### config.mk
export PLATFORM = asap7
export DESIGN_NAME = sd_pic_saver
export DESIGN_NICKNAME = d
export VERILOG_FILES = /design/src/rtl/sd_pic_saver.sv
export SDC_FILE = /design/constraint.sdc
export NUM_CORES = 1
export LEC_CHECK = 0
export ABC_AREA = 1
export BUFFER_PORTS_ARGS = -buffer_cell BUFx2_ASAP7_75t_R
export CAP_MARGIN = 20
export CORE_MARGIN = 0.5
export CORE_UTILIZATION = 40
export CORNER = BC
export CTS_BUF_LIST = BUFx2_ASAP7_75t_R BUFx4_ASAP7_75t_R BUFx8_ASAP7_75t_R
export DETAILED_ROUTE_END_ITERATION = 12
export PLACE_DENSITY_LB_ADDON = 0.2
export SLEW_MARGIN = 20
export SYNTH_ARGS = -nofsm -noshare
export SYNTH_HDL_FRONTEND = slang
export SYNTH_SLANG_ARGS = --single-unit
### constraint.sdc
# times in ps, capacitances in fF
create_clock -name clk_i -period 400 [get_ports clk_i]
set_clock_uncertainty 20 [all_clocks]
set_input_delay 80 -clock clk_i [delete_from_list [all_inputs] [get_ports clk_i]]
set_output_delay 80 -clock clk_i [all_outputs]
set_load 2 [all_outputs]
### src/rtl/sd_pic_saver.sv
// Streams one RGB565 frame from a show-ahead FIFO into consecutive SD sectors as a BMP file.
// Optional macro SD_BMP_HDR_EN prepends a 66-byte BMP header sector at BASE_SEC.
module sd_pic_saver #(
    parameter int          H_PIX    = 1024,
    parameter int          V_PIX    = 768,
    parameter logic [31:0] BASE_SEC = 32'd100000
) (
    input  logic        clk_i,
    input  logic        rst_ni,
    input  logic        save_start_i,
    input  logic [15:0] pix_rd_data_i,
    input  logic        pix_empty_i,
    output logic        pix_rd_en_o,
    output logic        wr_start_en_o,
    output logic [31:0] wr_sec_addr_o,
    output logic [15:0] wr_data_o,
    input  logic        wr_busy_i,
    input  logic        wr_req_i,
    output logic        save_busy_o,
    output logic        save_done_o,
    output logic        underrun_o
);
    // state     | meaning
    // S_IDLE    | waiting for save_start
    // S_START   | wr_start_en pulse for the current sector
    // S_WAIT_HI | waiting for the SD controller to go busy
    // S_WAIT_LO | serving wr_req until wr_busy falls
    // S_DONE    | save_done pulse, back to idle

    localparam int N_PIX_SEC = (H_PIX * V_PIX) / 256;
`ifdef SD_BMP_HDR_EN
    localparam int HDR_SEC = 1;
`else
    localparam int HDR_SEC = 0;
`endif
    localparam int N_SEC = N_PIX_SEC + HDR_SEC;
    localparam int SEC_W = (N_SEC > 1) ? $clog2(N_SEC) : 1;
    localparam logic [SEC_W-1:0] LAST_SEC = SEC_W'(N_SEC - 1);

    typedef enum logic [2:0] {S_IDLE, S_START, S_WAIT_HI, S_WAIT_LO, S_DONE} state_t;

    state_t           state_q;
    logic [SEC_W-1:0] sec_q;
    logic [8:0]       word_q;
    logic             wr_start_en_q;
    logic [31:0]      wr_sec_addr_q;
    logic [15:0]      wr_data_q;
    logic             save_busy_q;
    logic             save_done_q;
    logic             underrun_q;
    logic [15:0]      word_d;
    logic             pix_sec;
    logic             pix_slot;

`ifdef SD_BMP_HDR_EN
    localparam logic [31:0] FILE_SZ = 32'(512 + H_PIX * V_PIX * 2);
    localparam logic [31:0] IMG_SZ  = 32'(H_PIX * V_PIX * 2);
    localparam logic [31:0] WIDTH   = 32'(H_PIX);
    localparam logic [31:0] HEIGHT  = 32'(0 - V_PIX);

    // File bytes go out high byte first, so each little-endian half is byte-swapped.
    function automatic logic [15:0] sw(input logic [15:0] x);
        return {x[7:0], x[15:8]};
    endfunction

    logic [15:0] hdr_word;

    always_comb begin
        hdr_word = '0;
        case (word_q)
            9'd0:  hdr_word = 16'h424D;
            9'd1:  hdr_word = sw(FILE_SZ[15:0]);
            9'd2:  hdr_word = sw(FILE_SZ[31:16]);
            9'd5:  hdr_word = sw(16'd512);
            9'd7:  hdr_word = sw(16'd40);
            9'd9:  hdr_word = sw(WIDTH[15:0]);
            9'd10: hdr_word = sw(WIDTH[31:16]);
            9'd11: hdr_word = sw(HEIGHT[15:0]);
            9'd12: hdr_word = sw(HEIGHT[31:16]);
            9'd13: hdr_word = sw(16'd1);
            9'd14: hdr_word = sw(16'd16);
            9'd15: hdr_word = sw(16'd3);
            9'd17: hdr_word = sw(IMG_SZ[15:0]);
            9'd18: hdr_word = sw(IMG_SZ[31:16]);
            9'd27: hdr_word = sw(16'hF800);
            9'd29: hdr_word = sw(16'h07E0);
            9'd31: hdr_word = sw(16'h001F);
            default: hdr_word = '0;
        endcase
    end

    assign pix_sec = (sec_q != '0);
`else
    assign pix_sec = 1'b1;
`endif

    // word_q saturates at 256; bit 8 marks requests past the end of the sector.
    assign pix_slot    = (state_q == S_WAIT_LO) && wr_req_i && !word_q[8] && pix_sec;
    assign pix_rd_en_o = pix_slot && !pix_empty_i;

    always_comb begin
        word_d = '0;
        if (!word_q[8]) begin
            if (pix_sec) begin
                if (!pix_empty_i) word_d = pix_rd_data_i;
            end
`ifdef SD_BMP_HDR_EN
            else begin
                word_d = hdr_word;
            end
`endif
        end
    end

    always_ff @(posedge clk_i or negedge rst_ni) begin
        if (!rst_ni) begin
            state_q       <= S_IDLE;
            sec_q         <= '0;
            word_q        <= '0;
            wr_start_en_q <= 1'b0;
            wr_sec_addr_q <= '0;
            wr_data_q     <= '0;
            save_busy_q   <= 1'b0;
            save_done_q   <= 1'b0;
            underrun_q    <= 1'b0;
        end else begin
            case (state_q)
                S_IDLE: begin
                    if (save_start_i) begin
                        state_q       <= S_START;
                        sec_q         <= '0;
                        word_q        <= '0;
                        underrun_q    <= 1'b0;
                        wr_start_en_q <= 1'b1;
                        wr_sec_addr_q <= BASE_SEC;
                        save_busy_q   <= 1'b1;
                    end
                end
                S_START: begin
                    wr_start_en_q <= 1'b0;
                    state_q       <= S_WAIT_HI;
                end
                S_WAIT_HI: begin
                    if (wr_busy_i) state_q <= S_WAIT_LO;
                end
                S_WAIT_LO: begin
                    if (wr_req_i) begin
                        wr_data_q <= word_d;
                        if (!word_q[8]) word_q <= word_q + 9'd1;
                        if (pix_slot && pix_empty_i) underrun_q <= 1'b1;
                    end
                    // Sector end overrides the index update so a same-cycle word still lands first.
                    if (!wr_busy_i) begin
                        word_q <= '0;
                        if (sec_q == LAST_SEC) begin
                            state_q     <= S_DONE;
                            save_done_q <= 1'b1;
                        end else begin
                            sec_q         <= sec_q + 1'b1;
                            state_q       <= S_START;
                            wr_start_en_q <= 1'b1;
                            wr_sec_addr_q <= BASE_SEC + 32'(sec_q) + 32'd1;
                        end
                    end
                end
                S_DONE: begin
                    save_done_q <= 1'b0;
                    save_busy_q <= 1'b0;
                    state_q     <= S_IDLE;
                end
                default: state_q <= S_IDLE;
            endcase
        end
    end

    assign wr_start_en_o = wr_start_en_q;
    assign wr_sec_addr_o = wr_sec_addr_q;
    assign wr_data_o     = wr_data_q;
    assign save_busy_o   = save_busy_q;
    assign save_done_o   = save_done_q;
    assign underrun_o    = underrun_q;

endmodule

==> impl_metrics.csv, run 1 <==
group,metric,value,unit
clock_tree,root_buffer,"BUFx4",
sta,finalCritPeriodShare,0.842,
placement,dp_hpwl,631,um
clock_tree,clkSlewWorstSetupHoldPaths,22,ps
drt,drc,0,
critical_path,crit_slowest_cell,"DFFASRHQNx1",
finish,multi_input_area,24.7,um2
yosys,yosysMostFrequentCell,"INVx1",
yosys,yosys.area_share.xor_xnor,0.0416,
clock_tree,cts_resized,0,
drt,ant_nets,0,
clock_tree,cts_setup_buffers,0,
sta,fmax,2970,MHz
yosys,yosysSeqAreaShare,0.401,
sta,maxSlewHeadroom,0.362,
finish,fin_util,0.473,
power,peakVddDrop,0.00474,V
hold_path,min_to,"wr_sec_addr_o[12]",
critical_path,rrSetupSlack,113,ps
critical_path,cp.required,300,ps
critical_path,r2r_cells,8,
status,outcome,"finished, final reports clean",
finish,fill_cells,689,
job,maxCapViolations,0,
die,start_util,0.407,
placement,place_inst,556,
sta,min_period,337,ps
critical_path,r2r_end,"sec_q[9]",
finish,n_antenna_cell,0,
yosys,synth_adder_area_share,0,
yosys,netlist-cell-type-count,29,
global_route,grt_pass1_wl,1380,um
power,cellLeakagePower,26.9,nW
yosys,synth_comb_area_leader,"simple AND/OR/NAND/NOR gates",
die,die_w,12.2,um
sta,worst_pin_slew,204,ps
finish,syn_to_final_growth,16.2,%
global_route,grt_usage,0.0718,
die,die_height,12.2,um
sta,setup_tns,0,ps
sta,finalSetupViolations,0,
die,core,123,um2
yosys,synth-async-reset-ratio,1.00,
clock_tree,cts_tree,"done",
clock_tree,cts_made_buffers,5,
finish,regArea,20.1,um2
global_route,grt_pass1_vias,3133,
die,io_pins,75,
finish,drive_gt1_frac,0.210,
critical_path,crit_buf_inv,4,
yosys,yosysTopAreaCell,"DFFASRHQNx1",
yosys,synth_compound_area_frac,0.177,
critical_path,cp_cell_sequence,"INVx2, NOR2x2, NAND2x2, OR4x1, INVx1, BUFx3, BUFx2",
placement,dpl_cell_area,57.4,um2
placement,port_buffers,57,
critical_path,criticalPathCategory,"flip-flop to output pin",
finish,stdcell_count,564,
yosys,synth_area_leaders,"DFFASRHQNx1, NAND2x1, NOR2x1",
hold_path,worstHoldPathType,"flip-flop to flip-flop",
drt,vias_per_cell,5.74,
drt,finalWirelength,820,um
yosys,synthTopCellsByCount,"INVx1, DFFASRHQNx1, NAND2x1",
finish,stdcell_area,58.2,um2
critical_path,slowest_delay,57,ps
critical_path,startpoint_type,"flip-flop",
drt,wl_per_cell,1.45,um
yosys,synth_flop_cell,"DFFASRHQNx1",
clock_tree,cts.sink_count,53,
yosys,syn_area,50.1,um2
clock_tree,holdBufCountCts,0,
global_route,grt-ovfl-total,0,
global_route,grt_max_degree,54,
critical_path,crit_fanout,17,
drt,dr.first_iter.drc_count,63,
yosys,synth_cells,380,
hold_path,hp-start,"wr_sec_addr_o[12]",
sta,hold_violations,0,
yosys,yosysTopAreaCellShare,0.401,
sta,report.final.slew_viol_count,0,
drt,firstDrtPassIters,3,
critical_path,worst_ep_arrival_time,237,ps
die,die_area,149,um2
yosys,synth-seq-cells,53,
power,power_density,13000,mW/mm2
sta,rsz0062_at_grt,"false",
hold_path,min_path_cells,1,
drt,num_vias,3239,
critical_path,endpoint_kind,"output pin",
yosys,yosys.area_share.simple,0.273,
clock_tree,clk_latency,45,ps
placement,place.gp.congestion,0.519,
critical_path,crit_path_start,"state_q[2]",
die,num_rows,41,
critical_path,crit_family,"simple AND/OR/NAND/NOR gates",
critical_path,r2r-start,"state_q[2]",
yosys,yosysWarnings,1,
yosys,avgSynthCellArea,0.132,um2
clock_tree,htreeDepth,2,
finish,finalNetCount,503,
clock_tree,clockBufferDepth,2,
[cell families (layout without fill, tap and decap cells)]
| logic type | after synthesis | after routing |
|---|---|---|
| DFF | 53 | 53 |
| xor gates and xnor gates | 13 | 13 |
| buffers and inverters | 94 | 128 |
| AOI/OAI and AO/OA | 80 | 80 |
| other | 2 | 70 |
| and+or+nand+nor | 138 | 138 |
[flip-flops by register name, summed over array words and instances, names as in the netlist]
register / flops
underrun_o: 1
save_busy_o: 1
wr_start_en_o: 1
state_q: 3
wr_sec_addr_o: 9
wr_data_o: 16
save_done_o: 1
sec_q: 12
word_q: 9
[stage by stage]
stage               setup slack, ps  total power [mW]  hold slack [ps]
finish                         63.2             0.756             17.6
global route                   51.9             0.790             19.2
CTS                            63.8             0.766             17.8
detailed placement              116             0.655             17.2
global placement                111             0.646             17.5
floorplan                       129             0.580             16.0
[how the worst max path moves through the flow]
stage                             endpoint  slack [ps]  cells after the start
after floorplan                pix_rd_en_o         129                      6
after global placement    wr_sec_addr_o[5]         111                      6
after detailed placement       pix_rd_en_o         116                      7
after CTS                      pix_rd_en_o          64                      7
after global routing           pix_rd_en_o          52                      7
final                          pix_rd_en_o          63                      7
[where the power goes]
| part | internal, mW | switching, mW |
|---|---|---|
| logic | 0.140 | 0.249 |
| clock network | 0.0444 | 0.0663 |
| registers | 0.219 | 0.0364 |
[routing by layer]
| metal | track usage | vias to the layer above | routed length [um] |
|---|---|---|---|
| M4 | 0.0179 | 58 | 41 |
| M5 | 0.0328 | 0 | 42 |
| M2 | 0.160 | 1751 | 334 |
| M7 | 0 | - | 0 |
| M3 | 0.143 | 142 | 402 |
| M1 | - | 1288 | - |
| M6 | 0 | 0 | 0 |
[layout by cell type, fill, tap and decap left out, types with 2 or more instances in the layout]
| cell | count |
|---|---|
| BUFx4 | 5 |
| TIELOx1 | 17 |
| OAI21x1 | 26 |
| AOI21x1 | 26 |
| NAND2x2 | 3 |
| NOR3x1 | 2 |
| NOR2x1 | 49 |
| OAI22x1 | 5 |
| BUFx2 | 57 |
| AND2x2 | 5 |
| INVx4 | 2 |
| XNOR2x2 | 2 |
| NOR2x2 | 4 |
| NAND3x1 | 11 |
| AO21x1 | 19 |
| DFFASRHQNx1 | 53 |
| AND4x1 | 3 |
| AND3x1 | 5 |
| TIEHIx1 | 53 |
| OA21x2 | 3 |
| NAND2x1 | 53 |
| INVx3 | 2 |
| INVx2 | 2 |
| INVx1 | 57 |
| XOR2x2 | 11 |
[final cells by class]
cell class / instances / area share
Tap cell: 82 / 0.0411
Multi-Input combinational cell: 231 / 0.424
Sequential cell: 53 / 0.345
Clock inverter: 2 / 0.00276
Timing Repair Buffer: 59 / 0.0754
Clock buffer: 6 / 0.0118
Tie cell: 70 / 0.0526
Inverter: 61 / 0.0476
Note: power is estimated with default switching activity, not from simulation.
==> run 2: changes to the inputs <==
==> constraint.sdc (replaced) <==
# times in ps, capacitances in fF
create_clock -name clk_i -period 280 [get_ports clk_i]
set_clock_uncertainty 20 [all_clocks]
set_input_delay 56 -clock clk_i [delete_from_list [all_inputs] [get_ports clk_i]]
set_output_delay 56 -clock clk_i [all_outputs]
set_load 2 [all_outputs]
==> impl_metrics.csv, run 2 (synthesis results as in run 1) <==
group,metric,value,unit
drt,firstDrtPassIters,3,
critical_path,r2r-start,"state_q[2]",
sta,fmax,3870,MHz
finish,final_common_cell,"BUFx2",
critical_path,endpoint_kind,"output pin",
sta,worst_pin_slew,90.7,ps
sta,hold_violations,0,
die,num_rows,41,
global_route,grt_pass1_wl,1520,um
die,die_area,149,um2
drt,finalWirelength,891,um
die,core,123,um2
power,peakVddDrop,0.00705,V
global_route,grt_max_degree,30,
sta,rsz0062_at_grt,"false",
clock_tree,clkSlewWorstSetupHoldPaths,23,ps
drt,wl_per_cell,1.49,um
clock_tree,root_buffer,"BUFx4",
drt,vias_per_cell,5.72,
finish,syn_to_final_growth,21.8,%
clock_tree,cts_tree,"done",
finish,fin_util,0.495,
placement,port_buffers,57,
placement,place.gp.congestion,0.509,
sta,finalSetupViolations,0,
clock_tree,htreeDepth,2,
drt,dr.first_iter.drc_count,56,
finish,finalNetCount,535,
global_route,grt_pass1_vias,3383,
finish,stdcell_area,61.0,um2
global_route,grt_usage,0.0795,
critical_path,worst_ep_arrival_time,183,ps
drt,num_vias,3410,
drt,drc,0,
placement,dpl_cell_area,58.3,um2
status,outcome,"finished, final reports clean",
global_route,grt-ovfl-total,0,
clock_tree,cts.sink_count,53,
critical_path,crit_fanout,4,
critical_path,startpoint_type,"flip-flop",
finish,largest_reg_flops,16,
drt,ant_nets,0,
job,maxCapViolations,0,
clock_tree,cts_resized,0,
sta,min_period,259,ps
finish,layout_common_cells,"BUFx2, INVx1, NAND2x1, DFFASRHQNx1, TIEHIx1",
critical_path,criticalPathCategory,"flip-flop to output pin",
die,io_pins,75,
clock_tree,cts_made_buffers,5,
power,cellLeakagePower,29.4,nW
die,die_height,12.2,um
sta,maxSlewHeadroom,0.717,
clock_tree,clockBufferDepth,2,
die,die_w,12.2,um
finish,fill_cells,655,
critical_path,crit_path_start,"state_q[2]",
finish,drive_gt1_frac,0.259,
placement,dp_hpwl,680,um
hold_path,worstHoldPathType,"input port to flip-flop",
sta,setup_tns,0,ps
power,power_density,18300,mW/mm2
sta,report.final.slew_viol_count,0,
clock_tree,clk_latency,46,ps
die,start_util,0.407,
sta,finalCritPeriodShare,0.923,
hold_path,hp-start,"pix_empty_i",
critical_path,cp.required,204,ps
finish,n_antenna_cell,0,
run 2: worst paths after layout:
kind	endpoint	depth (start not counted)	slack, ps
max	pix_rd_en_o	6	21
min	underrun_o	2	6
max reg2reg	sec_q[2]	10	24
min reg2reg	wr_sec_addr_o[12]	1	18
max in group asynchronous	wr_data_o[5]	3	176
min in group asynchronous	sec_q[7]	2	9
run 2: critical path, cell delays in order, from the launching register on:
cell and delay, ps:
DFFASRHQNx1 48, INVx2 11, NOR2x2 13, NAND2x2 11, OR4x1 26, INVx1 10
BUFx2 16
run 2: power breakdown:
group / leakage [nW] / internal [mW] / switching (mW) / total (mW)
Combinational: 23.1 / 0.227 / 0.370 / 0.597
Sequential: 5.75 / 0.313 / 0.0477 / 0.360
Clock: 0.621 / 0.0524 / 0.105 / 0.157
run 2: what timing repair did:
| action | CTS | global route |
|---|---|---|
| endpoints found under the setup margin | 1 | 1 |
| pin swaps | 0 | 1 |
| endpoints found under the hold margin | 19 | 0 |
| hold buffers | 17 | 0 |
| setup buffers | 3 | 2 |
run 2: final cells by class:
cell class,instances,area (um2),share of cell area
Clock inverter,3,0.510,0.00837
Tap cell,82,2.39,0.0392
Timing Repair Buffer,91,7.00,0.115
Sequential cell,53,20.1,0.329
Clock buffer,5,0.510,0.00837
Multi-Input combinational cell,231,24.7,0.404
Tie cell,70,3.06,0.0502
Inverter,61,2.77,0.0454
run 2: routing by layer:
layer | wire (um) | part of all wire | track usage | vias to the layer above
M7 | 0 | 0 | 0 | -
M6 | 0 | 0 | 0 | 0
M1 | - | - | - | 1353
M3 | 456 | 0.51 | 0.166 | 152
M5 | 40 | 0.045 | 0.0300 | 0
M2 | 340 | 0.38 | 0.173 | 1847
M4 | 54 | 0.061 | 0.0203 | 58
run 2: metrics by stage:
| stage | power [mW] | hold slack, ps | cells | setup WS [ps] |
|---|---|---|---|---|
| after floorplan | 0.828 | 16.0 | 448 | 33.4 |
| after global placement | 0.947 | 17.6 | 566 | 29.1 |
| after detailed placement | 0.952 | 17.7 | 566 | 24.4 |
| after CTS | 1.12 | 4.50 | 594 | 2.74 |
| after global routing | 1.17 | 3.17 | 596 | 11.9 |
| final | 1.11 | 5.74 | 596 | 21.4 |
